$ cat src/rtl/mem_port_arbiter_pkg.sv
// rtl/mem_port_arbiter_pkg.sv - shared types and constants for the memory port arbiter
// Purpose: arbiter state encoding, requester identifiers and default bus widths.
package mem_port_arbiter_pkg;

    typedef enum logic {
        ARB    = 1'b0,
        LOCKED = 1'b1
    } arb_state_e;

    // Requester identifiers, also used as the round-robin pointer value.
    localparam logic REQ_CPU = 1'b0;
    localparam logic REQ_DBG = 1'b1;

    localparam int DEF_ADDR_W = 4;
    localparam int DEF_DATA_W = 8;

endpackage

$ cat src/rtl/mem_port_arbiter_rr_pick2.sv
// rtl/mem_port_arbiter_rr_pick2.sv - two-input round-robin picker
// Purpose: combinational one-hot grant between two requesters.
// Ports:
//   req[1:0]  request vector (bit 0 = core, bit 1 = debug)
//   last      requester granted most recently
//   gnt[1:0]  one-hot grant (all zero when nobody requests)
module rr_pick2
    import mem_port_arbiter_pkg::*;
(
    input  logic [1:0] req,
    input  logic       last,
    output logic [1:0] gnt
);

    // On a tie the requester that was not served last wins.
    always_comb begin
        gnt    = 2'b00;
        gnt[0] = req[0] & (~req[1] | (last == REQ_DBG));
        gnt[1] = req[1] & (~req[0] | (last == REQ_CPU));
    end

endmodule

$ cat src/rtl/mem_port_arbiter.sv
// rtl/mem_port_arbiter.sv - round-robin core/debug arbiter for the single-port memory
// Purpose: shares a 1-cycle-latency synchronous memory between the core and the
// debug/loader port, with a debug lock for exclusive multi-word loads.
// Optional feature: define ARB_STARVE_GUARD_EN to grant the stalled core once
// after 15 locked cycles in which it was requesting.
// Ports:
//   clk, reset                         clock, asynchronous active-high reset
//   cpu_req/we/addr/wdata              core request (held until cpu_gnt)
//   cpu_gnt, cpu_rvalid, cpu_rdata     core grant, read-return strobe and data
//   dbg_req/we/addr/wdata, dbg_lock    debug request and exclusive-ownership request
//   dbg_gnt, dbg_rvalid, dbg_rdata     debug grant, read-return strobe and data
//   mem_en/we/addr/wdata, mem_rdata    memory macro interface
//   locked                             debug lock is active
module mem_port_arbiter
    import mem_port_arbiter_pkg::*;
#(
    parameter int ADDR_W = DEF_ADDR_W,
    parameter int DATA_W = DEF_DATA_W
) (
    input  logic              clk,
    input  logic              reset,
    input  logic              cpu_req,
    input  logic              cpu_we,
    input  logic [ADDR_W-1:0] cpu_addr,
    input  logic [DATA_W-1:0] cpu_wdata,
    output logic              cpu_gnt,
    output logic              cpu_rvalid,
    output logic [DATA_W-1:0] cpu_rdata,
    input  logic              dbg_req,
    input  logic              dbg_we,
    input  logic [ADDR_W-1:0] dbg_addr,
    input  logic [DATA_W-1:0] dbg_wdata,
    input  logic              dbg_lock,
    output logic              dbg_gnt,
    output logic              dbg_rvalid,
    output logic [DATA_W-1:0] dbg_rdata,
    output logic              mem_en,
    output logic              mem_we,
    output logic [ADDR_W-1:0] mem_addr,
    output logic [DATA_W-1:0] mem_wdata,
    input  logic [DATA_W-1:0] mem_rdata,
    output logic              locked
);

    arb_state_e state;
    logic       last_gnt;
    logic       rd_pend;
    logic       rd_owner;
    logic [1:0] pick;
    logic       starve_turn;

    rr_pick2 u_pick (
        .req  ({dbg_req, cpu_req}),
        .last (last_gnt),
        .gnt  (pick)
    );

`ifdef ARB_STARVE_GUARD_EN
    logic [3:0] starve_cnt;

    assign starve_turn = (state == LOCKED) && (starve_cnt == 4'd15);

    // Counts locked cycles in which the core was left waiting; it only lives
    // while the lock is held and restarts after each forced core grant.
    always_ff @(posedge clk or posedge reset) begin
        if (reset) begin
            starve_cnt <= 4'd0;
        end else if (state != LOCKED || !dbg_lock || starve_turn) begin
            starve_cnt <= 4'd0;
        end else if (cpu_req) begin
            starve_cnt <= starve_cnt + 4'd1;
        end
    end
`else
    assign starve_turn = 1'b0;
`endif

    // Grants are gated by reset so nothing reaches the memory while it is held.
    always_comb begin
        cpu_gnt = 1'b0;
        dbg_gnt = 1'b0;
        if (!reset) begin
            if (state == ARB) begin
                cpu_gnt = pick[0];
                dbg_gnt = pick[1];
            end else if (starve_turn) begin
                cpu_gnt = cpu_req;
            end else begin
                dbg_gnt = dbg_req;
            end
        end
    end

    assign mem_en    = cpu_gnt | dbg_gnt;
    assign mem_we    = cpu_gnt ? cpu_we    : (dbg_gnt ? dbg_we    : 1'b0);
    assign mem_addr  = cpu_gnt ? cpu_addr  : (dbg_gnt ? dbg_addr  : '0);
    assign mem_wdata = cpu_gnt ? cpu_wdata : (dbg_gnt ? dbg_wdata : '0);

    assign cpu_rvalid = rd_pend & (rd_owner == REQ_CPU);
    assign dbg_rvalid = rd_pend & (rd_owner == REQ_DBG);
    assign cpu_rdata  = mem_rdata;
    assign dbg_rdata  = mem_rdata;
    assign locked     = (state == LOCKED);

    always_ff @(posedge clk or posedge reset) begin
        if (reset) begin
            state    <= ARB;
            last_gnt <= REQ_DBG;
            rd_pend  <= 1'b0;
            rd_owner <= REQ_CPU;
        end else begin
            rd_pend  <= mem_en & ~mem_we;
            rd_owner <= dbg_gnt ? REQ_DBG : REQ_CPU;
            if (cpu_gnt) begin
                last_gnt <= REQ_CPU;
            end else if (dbg_gnt) begin
                last_gnt <= REQ_DBG;
            end
            case (state)
                ARB: begin
                    // Lock is taken only on a real debug grant.
                    if (dbg_gnt && dbg_lock) begin
                        state <= LOCKED;
                    end
                end
                LOCKED: begin
                    // Leaving the lock hands the next tie to the core.
                    if (!dbg_lock) begin
                        state    <= ARB;
                        last_gnt <= REQ_DBG;
                    end
                end
                default: state <= ARB;
            endcase
        end
    end

endmodule

$ cat config.mk
export PLATFORM = asap7
export DESIGN_NAME = mem_port_arbiter
export DESIGN_NICKNAME = d
export VERILOG_FILES = /design/src/rtl/mem_port_arbiter_pkg.sv /design/src/rtl/mem_port_arbiter_rr_pick2.sv /design/src/rtl/mem_port_arbiter.sv
export SDC_FILE = /design/constraint.sdc
export NUM_CORES = 1
export LEC_CHECK = 0
export BUFFER_PORTS_ARGS = -buffer_cell BUFx2_ASAP7_75t_R
export CORE_MARGIN = 2
export CORE_UTILIZATION = 32
export CORNER = WC
export DETAILED_ROUTE_END_ITERATION = 10
export GPL_TIMING_DRIVEN = 0
export PLACE_DENSITY = 0.83
export SETUP_SLACK_MARGIN = 10.0
export SYNTH_ARGS = -nofsm -noshare
export SYNTH_HDL_FRONTEND = slang
export SYNTH_HIERARCHICAL = 1
export SYNTH_MINIMUM_KEEP_SIZE = 0
export SYNTH_SLANG_ARGS = --single-unit
$ cat constraint.sdc
# times in ps, capacitances in fF
create_clock -name clk -period 330 [get_ports clk]
set_input_delay 16.5 -clock clk [delete_from_list [all_inputs] [get_ports clk]]
set_output_delay 16.5 -clock clk [all_outputs]
set_load 5 [all_outputs]
==> results of run 1 <==
area by class of cell:
class,instances,area share (%)
well taps,36,6.49
tie cells,4,1.08
repair buffers,77,44.8
multi-input cells,31,22.8
plain buffers,20,11.8
flip-flops and latches,4,9.38
inverters,7,2.25
clock buffers,3,1.35
report_power, final:
part	switching, mW	total, mW	leakage [nW]	internal [mW]
registers	0.00123	0.0122	8.51	0.0110
clock network	0.00404	0.0111	2.83	0.00710
logic	0.0323	0.0684	246	0.0358
total	0.0376	0.0917	258	0.0539
through the flow:
stage                     instance area, µm²  std cells  TNS, ps  util (%)
after floorplan                         8.73         79        0         -
final                                   16.2        182     -944      65.5
after detailed placement                14.5        180     -547      58.9
after global routing                    16.2        182    -1190      65.5
after global placement                  14.5        180     -486      58.9
after CTS                               15.8        179     -979      63.9
registers in the layout, summed over array words and instances (netlist names):
signal,count
last_gnt,1
locked,1
rd_owner,1
rd_pend,1
worst min-delay path, cell delays in order:
cell	delay (ps)
BUFx2	20
INVx1	10
AO22x2	30
path summary, 6_finish.rpt:
path / cells past startpoint / slack [ps] / to
hold reg to reg: 3 / 145 / last_gnt
max in group asynchronous: 3 / 242 / last_gnt
setup reg to reg: 7 / -24 / rd_pend
setup / recovery: 7 / -65 / mem_wdata[4]
min in group asynchronous: 3 / 30 / rd_pend
hold / removal: 3 / 6 / rd_pend
synthesized netlist by cell type:
cell type / instances / share of area, %
INVx3: 1 / 0.86
OAI21x1: 1 / 1.4
BUFx6f: 1 / 1.7
AO22x1: 1 / 1.6
INVx1: 4 / 2.1
AOI211x1: 2 / 4.1
INVx2: 2 / 1.4
OA211x2: 1 / 1.4
BUFx2: 20 / 17
BUFx12f: 1 / 3.1
BUFx4f: 1 / 1.4
BUFx3: 10 / 10
AND3x4: 1 / 2.4
OAI22x1: 1 / 1.7
TIEHIx1: 1 / 0.52
AO21x1: 2 / 2.1
NAND2x2: 1 / 1.7
OA21x2: 3 / 3.6
AOI21x1: 1 / 1.4
DFFASRHQNx1: 4 / 18
AO32x1: 13 / 18
NOR2x1: 1 / 1.0
AND2x2: 3 / 3.1
what timing repair did:
action	CTS	global route
hold buffers	0	1
resized for setup	56	7
pin swaps	12	10
setup endpoints to repair	17	18
cloned	2	0
setup buffers	7	3
hold endpoints to repair	0	1
layer usage:
metal | routed length (µm) | track usage [%]
M7 | 0 | 0
M5 | 56 | 5.31
M6 | 0 | 0
M2 | 119 | 7.62
M4 | 51 | 3.68
M3 | 117 | 7.04
logic make-up after synthesis:
family                 Yosys count  share of synthesized area [%]
and+or+nand+nor                  6                           8.28
buffers and inverters           40                           38.1
AOI/OAI and AO/OA               25                           35.2
DFF                              4                           17.9
other                            1                          0.517
==> impl_metrics.py, run 1 <==
metrics = {
    "hold_path": {
        "min-delay-start": "cpu_we",
        "hold_class": "primary input to flop",
    },
    "setup_path": {
        "critPathLaunch": "last_gnt",
        "crit_path_top_delay_cell": "DFFASRHQNx1",
        "end_kind": "output pin",
        "startpoint_type": "flop",
        "timing.rr.start": "last_gnt",
        "crit_path_max_fanout": 5,
        "cp_top_family": "compound AO/OA/AOI/OAI gates",
        "worstSetupPathType": "flop to output pin",
        "critPathMaxStageDelay_ps": 93,
        "cp.required_ps": 314,
        "crit_chain": "INVx1, AOI21x1, NAND2x2, OAI22x1, BUFx3, AO32x1, BUFx6f",
        "arrival_ps": 378,
        "crit_buf_inv": 3,
    },
    "clock_network": {
        "clk_latency_ps": 49,
        "htreeDepth": 1,
        "ctsLongestPathBuffers": 2,
        "clk_pin_slew_ps": 14,
        "cts-root-buf": "BUFx2",
        "clock-sinks": 4,
        "cts_tree": "built",
        "numCtsBuffers": 3,
    },
    "die": {
        "fp.dieH_um": 9.14,
        "coreArea_um2": 24.7,
        "start_util_pct": 34.3,
        "core.rowCount": 18,
        "num_io_pins": 74,
        "dieArea_um2": 83.5,
        "die_width_um": 9.14,
    },
    "yosys": {
        "avgSynthCellArea_um2": 0.111,
        "yosysWarnings": 33,
        "synthCells": 76,
        "synth_area_um2": 8.46,
        "ys_seq_area_share_pct": 17.9,
        "synth_seq_cells": 4,
        "synth_cell_types": 23,
    },
    "finish": {
        "seqCellArea_um2": 1.52,
        "final_common_cell": "BUFx2",
        "multi_input_area_um2": 3.69,
        "final_nets": 187,
        "n_antenna_cell": 0,
        "drive_gt1_share_pct": 77.4,
        "final_cell_mix": "BUFx2 (73), BUFx6f (19), AO32x1 (13)",
        "syn_to_final_growth_pct": 91.2,
        "fillers": 139,
    },
    "placed_design": {
        "gp_congestion": 0.523,
        "portBuffers": 65,
        "place_ws_ps": -49.1,
        "hpwl_um": 306,
    },
    "run_status": {
        "status": "finished, violations left",
        "failed_checks": "negative setup slack",
    },
    "timing": {
        "finClkSkew_ps": 1.37,
        "rsz0062_at_grt": "yes",
        "setup_ws_ps": -64.8,
        "max_freq_mhz": 2530,
        "slew_headroom_pct": 77.3,
        "tightest_slew_ps": 72.5,
        "setup_viol": 18,
        "hold_viol": 0,
        "report.final.slew_viol_count": 0,
        "period_share_pct": 120,
        "layout_min_cycle_time_ps": 395,
        "whs_ps": 6.22,
    },
    "grt": {
        "grtUsageTotal_pct": 4.66,
        "grt_pass1_vias": 946,
        "grt_start_max_net_pins": 14,
        "grt_pass1_wl_um": 494,
        "grt_overflow": 0,
    },
    "pwr": {
        "power.density_nw_per_um2": 5670,
        "total_power_mw": 0.0917,
        "ir_drop_uv": 2140,
        "leakage_nw": 258,
    },
    "detailed_routing": {
        "num_vias": 988,
        "wire_per_inst_um": 1.89,
        "drt-pass1-iter-count": 2,
        "drt.antenna.violating_nets": 0,
        "remaining_drc_errors": 0,
        "vias_per_cell": 5.43,
        "drt_iter0_markers": 23,
        "wirelength_um": 344,
    },
    "flow_run": {
        "drv_cap": 0,
    },
}
No activity file was read; power rests on OpenSTA's default activity.
==> inputs of run 2 (changes only) <==
- CORE_UTILIZATION: 32 -> 39
- PLACE_DENSITY: 0.83 -> 0.94
- clock period: 330 -> 500 ps (I/O delays scaled with it)
==> run 2 against run 1 <==
The flow now finishes without violations; non-clock buffer count rose by 1; sequential cell count is the same; cell count shrank 1.6%; worst hold slack improved by 3.9 ps; critical path depth is 1 higher; global-route usage increased by 0.52 points; clock power shrank 33%; critical path type unchanged; largest cell class unchanged; highest routed layer unchanged.
==> impl_metrics.py, run 2 (synthesized netlist as in run 1, its figures left out) <==
metrics = {
    "clock_network": {
        "ctsResizeCount": 0,
        "clk_latency_ps": 50,
        "cts_tree": "built",
        "htreeDepth": 1,
        "numCtsBuffers": 3,
        "cts-root-buf": "BUFx2",
        "clock-sinks": 4,
        "hold_buffers": 0,
        "clk_pin_slew_ps": 14,
        "ctsLongestPathBuffers": 2,
        "postCtsSetupBuffers": 0,
    },
    "setup_path": {
        "crit_buf_inv": 4,
        "crit_chain": "INVx1, AOI21x1, NAND2x2, OAI22x1, BUFx6f, AO32x1, BUFx3, BUFx2",
        "worstSetupPathType": "flop to output pin",
        "crit_path_max_fanout": 10,
        "startpoint_type": "flop",
        "critPathMaxStageDelay_ps": 98,
        "arrival_ps": 431,
        "rrSetupSlack_ps": 163,
        "cp.required_ps": 475,
        "cp_top_family": "buffers and inverters",
        "end_kind": "output pin",
        "crit_path_top_delay_cell": "DFFASRHQNx1",
    },
    "finish": {
        "drive_gt1_share_pct": 76.9,
        "final_nets": 188,
        "fin_cells": 179,
        "fillers": 123,
        "multi_input_area_um2": 3.67,
        "design_area_um2": 14.5,
        "utilization_pct": 73.0,
        "n_antenna_cell": 0,
        "syn_to_final_growth_pct": 71.2,
        "final_cell_mix": "BUFx2 (88), AO32x1 (13), BUFx3 (10)",
        "seqCellArea_um2": 1.52,
        "final_common_cell": "BUFx2",
    },
    "grt": {
        "grt_pass1_wl_um": 489,
        "grt_overflow": 0,
        "grt_pass1_vias": 955,
        "grtUsageTotal_pct": 5.18,
        "grt_start_max_net_pins": 14,
    },
    "timing": {
        "max_freq_mhz": 2190,
        "hold_viol": 0,
        "tightest_slew_ps": 72.3,
        "report.final.slew_viol_count": 0,
        "layout_min_cycle_time_ps": 456,
        "slew_headroom_pct": 77.4,
        "rsz0062_at_grt": "no",
        "finClkSkew_ps": 2.26,
        "tns_ps": 0,
        "setup_viol": 0,
        "setup_ws_ps": 43.8,
        "period_share_pct": 91.2,
    },
    "placed_design": {
        "hpwl_um": 308,
        "dpl_cell_area_um2": 14.3,
        "dp.cells": 176,
        "place_ws_ps": 104,
        "portBuffers": 65,
        "gp_congestion": 0.550,
    },
    "hold_path": {
        "hold_class": "primary input to flop",
    },
    "die": {
        "core.rowCount": 16,
        "die_width_um": 8.66,
        "coreArea_um2": 19.8,
        "fp.dieH_um": 8.66,
        "num_io_pins": 74,
        "start_util_pct": 42.6,
        "dieArea_um2": 74.9,
    },
    "detailed_routing": {
        "dr_wl_m3_um": 120,
        "num_vias": 983,
        "drt.antenna.violating_nets": 0,
        "drt-pass1-iter-count": 4,
        "drt_iter0_markers": 20,
        "wl_m2_um": 84,
        "wire_per_inst_um": 1.84,
        "vias_per_cell": 5.49,
        "m4_length_um": 82,
        "wirelength_um": 330,
        "remaining_drc_errors": 0,
    },
    "pwr": {
        "power.density_nw_per_um2": 3710,
        "leakage_nw": 191,
        "ir_drop_uv": 1230,
    },
    "run_status": {
        "status": "complete, no violations",
    },
    "flow_run": {
        "drv_cap": 0,
    },
}
==> run 2: area by class of cell <==
class | instances | share of cell area [%]
tap | 32 | 6.45
inverter | 7 | 2.52
tie | 4 | 1.21
clock buffer | 3 | 1.51
sequential | 4 | 10.5
timing repair buffer | 65 | 32.7
buffer | 33 | 19.7
multi-input combinational | 31 | 25.4
==> run 2: power breakdown <==
part / switching [mW] / internal [mW] / leakage [nW] / total, mW
Clock: 0.00279 / 0.00468 / 2.83 / 0.00748
Sequential: 0.000941 / 0.00726 / 8.51 / 0.00820
Combinational: 0.0200 / 0.0179 / 179 / 0.0380
==> run 2: per-stage QoR <==
| stage | power (mW) | hold WS, ps |
|---|---|---|
| 2_1_floorplan | 0.0358 | 33.8 |
| 3_3_place_gp | 0.0460 | 62.9 |
| 3_5_place_dp | 0.0466 | 64.4 |
| 4_1_cts | 0.0541 | 9.21 |
| 5_1_grt | 0.0562 | 6.30 |
| 6_report | 0.0537 | 10.1 |
==> run 2: per-layer routing <==
layer	track usage (%)	vias up	share of wire, %
M1	-	382	-
M2	6.89	448	25
M3	8.04	115	36
M5	4.94	0	13
M6	0	0	0
M4	6.60	38	25
M7	0	-	0
==> run 2: worst paths after layout <==
| check | startpoint | to | depth (start not counted) |
|---|---|---|---|
| min in group asynchronous | reset | locked | 3 |
| worst min-delay path | dbg_lock | locked | 2 |
| worst max-delay path | last_gnt | mem_addr[0] | 8 |
| max in group asynchronous | reset | last_gnt | 3 |
| worst max register to register | last_gnt | rd_pend | 5 |
| worst min register to register | last_gnt | last_gnt | 2 |
==> inputs of run 3 (changes only) <==
- ABC_AREA: unset -> 1
- CORE_UTILIZATION: 39 -> 40
==> run 3 against run 2 <==
Global-route usage rose by 0.34 points; synthesized area up 6.4%; synthesized cell count is 17% higher; clock power is 0.5% higher; worst hold slack worse by 6.5 ps; sequential share of layout area fell by 0.43 points; critical path depth rose by 1; sequential power rose by 3.2%; largest cell class unchanged; largest power group unchanged; maximum frequency is 2.8% higher; clock skew decreased by 0.19 ps.
==> impl_metrics.py, run 3 <==
metrics = {
    "yosys": {
        "synth_cell_types": 18,
        "synthFlopType": "DFFASRHQNx1",
        "yosys.area.top_type": "OAI22x1",
        "async_flop_share_pct": 100,
        "yosysWarnings": 33,
        "ys_seq_area_share_pct": 16.9,
        "synth.most_common_cell": "INVx1",
        "avgSynthCellArea_um2": 0.101,
        "synth_comb_area_leader": "compound AO/OA/AOI/OAI gates",
        "synth-simple-area-share_pct": 24.1,
        "synth_xor_area_share_pct": 0,
        "synth_seq_cells": 4,
        "synth_commonest_cells": "INVx1 (19), BUFx2 (16), NAND2x1 (13)",
        "synth_area_um2": 9.00,
        "synthCells": 89,
        "synth-compound-area-share_pct": 29.5,
        "synth_top_area_share_pct": 19.4,
        "synthAdderAreaFrac_pct": 0,
        "yosys-top-cells-area": "OAI22x1 (19%), DFFASRHQNx1 (17%), BUFx2 (13%)",
    },
    "setup_path": {
        "end_kind": "output pin",
        "startpoint_type": "flop",
        "worstSetupPathType": "flop to output pin",
        "arrival_ps": 419,
        "critPathLaunch": "last_gnt",
        "timing.rr.start": "last_gnt",
        "cp.required_ps": 475,
        "crit_path_max_fanout": 10,
    },
    "pwr": {
        "leakage_nw": 173,
        "ir_drop_uv": 1570,
        "power.density_nw_per_um2": 3490,
    },
    "timing": {
        "max_freq_mhz": 2250,
        "period_share_pct": 88.8,
        "tns_ps": 0,
        "setup_viol": 0,
        "hold_viol": 0,
        "report.final.slew_viol_count": 0,
        "rsz0062_at_grt": "no",
        "slew_headroom_pct": 70.0,
        "layout_min_cycle_time_ps": 444,
        "finClkSkew_ps": 2.07,
        "setup_ws_ps": 56.2,
        "tightest_slew_ps": 95.9,
    },
    "placed_design": {
        "gp_congestion": 0.514,
        "portBuffers": 65,
        "hpwl_um": 321,
        "place_ws_ps": 108,
    },
    "detailed_routing": {
        "wire_per_inst_um": 1.75,
        "remaining_drc_errors": 0,
        "drt-pass1-iter-count": 2,
        "drt_iter0_markers": 32,
        "vias_per_cell": 5.07,
        "num_vias": 979,
        "wirelength_um": 338,
        "drt.antenna.violating_nets": 0,
    },
    "grt": {
        "grt_start_max_net_pins": 11,
        "grt_pass1_wl_um": 528,
        "grt_pass1_vias": 1089,
        "grt_overflow": 0,
        "grtUsageTotal_pct": 5.52,
    },
    "die": {
        "num_io_pins": 74,
        "core.rowCount": 16,
        "coreArea_um2": 20.1,
        "dieArea_um2": 76.4,
        "fp.dieH_um": 8.74,
        "start_util_pct": 44.8,
        "die_width_um": 8.74,
    },
    "hold_path": {
        "hold_class": "primary input to flop",
        "min-delay-start": "dbg_lock",
    },
    "clock_network": {
        "htreeDepth": 1,
        "clk_latency_ps": 50,
        "numCtsBuffers": 3,
        "postCtsSetupBuffers": 0,
        "ctsLongestPathBuffers": 2,
        "cts-root-buf": "BUFx2",
        "clock-sinks": 4,
        "cts_tree": "built",
        "clk_pin_slew_ps": 15,
    },
    "finish": {
        "final_nets": 202,
        "drive_gt1_share_pct": 61.5,
        "n_antenna_cell": 0,
        "final_cell_mix": "BUFx2 (85), INVx1 (19), NAND2x1 (13)",
        "seqCellArea_um2": 1.52,
        "fillers": 123,
        "final_common_cell": "BUFx2",
        "multi_input_area_um2": 4.83,
        "syn_to_final_growth_pct": 67.7,
    },
    "flow_run": {
        "drv_cap": 0,
    },
    "run_status": {
        "status": "complete, no violations",
    },
}
run 3: logic make-up after synthesis:
| family | Yosys count |
|---|---|
| buf+inv | 42 |
| other cells | 1 |
| simple gates | 22 |
| flops | 4 |
| compound gates | 20 |
run 3: what timing repair did:
| action | in CTS | in global routing |
|---|---|---|
| hold buffers | 1 | 0 |
| hold endpoints to repair | 4 | 0 |
| gates resized for setup | 0 | 0 |
run 3: power breakdown:
group	internal [mW]	total [mW]	leakage [nW]	switching, mW
clock	0.00469	0.00752	2.83	0.00283
sequential	0.00743	0.00846	9.03	0.00103
combinational	0.0142	0.0366	161	0.0223
run 3: worst paths after layout:
check | end | slack, ps | cells past startpoint
setup / recovery | mem_wdata[1] | 56 | 9
hold / removal | locked | 4 | 2
setup reg to reg | rd_pend | 169 | 7
hold reg to reg | last_gnt | 108 | 2
max in group asynchronous | last_gnt | 432 | 3
min in group asynchronous | rd_owner | 21 | 3
run 3: worst max-delay path, cell delays in order (launching register included):
cell	delay (ps)
DFFASRHQNx1	91
INVx1	30
INVx1	19
AOI21x1	27
AND2x4	39
NAND2x2	29
BUFx6f	45
NAND2x1	22
OAI22x1	19
BUFx2	46
run 3: area by class of cell:
cell class                 count  area share, %
multi-input combinational     42           32.0
tie                            4           1.16
sequential                     4           10.0
timing repair buffer          66           31.9
clock buffer                   3           1.45
buffer                        19           10.2
inverter                      23           7.05
tap                           32           6.18
run 3: per-stage QoR:
stage / instance area [µm²] / hold slack [ps] / cells / power (mW) / util (%)
6_report: 15.1 / 3.61 / 193 / 0.0526 / 75.2
5_1_grt: 15.1 / 4.77 / 193 / 0.0547 / 75.2
4_1_cts: 15.1 / 4.52 / 193 / 0.0531 / 75.2
3_5_place_dp: 14.8 / 47.3 / 189 / 0.0455 / 73.8
3_3_place_gp: 14.8 / 46.0 / 189 / 0.0449 / 73.8
2_1_floorplan: 9.13 / 8.37 / 92 / 0.0342 / -
run 3: metal layers:
| metal | routed length (µm) | GRT usage, % | vias up |
|---|---|---|---|
| M1 | - | - | 397 |
| M2 | 78 | 6.88 | 433 |
| M3 | 137 | 10.1 | 104 |
| M4 | 80 | 7.40 | 45 |
| M5 | 41 | 3.42 | 0 |
| M6 | 0 | 0 | 0 |
| M7 | 0 | 0 | - |
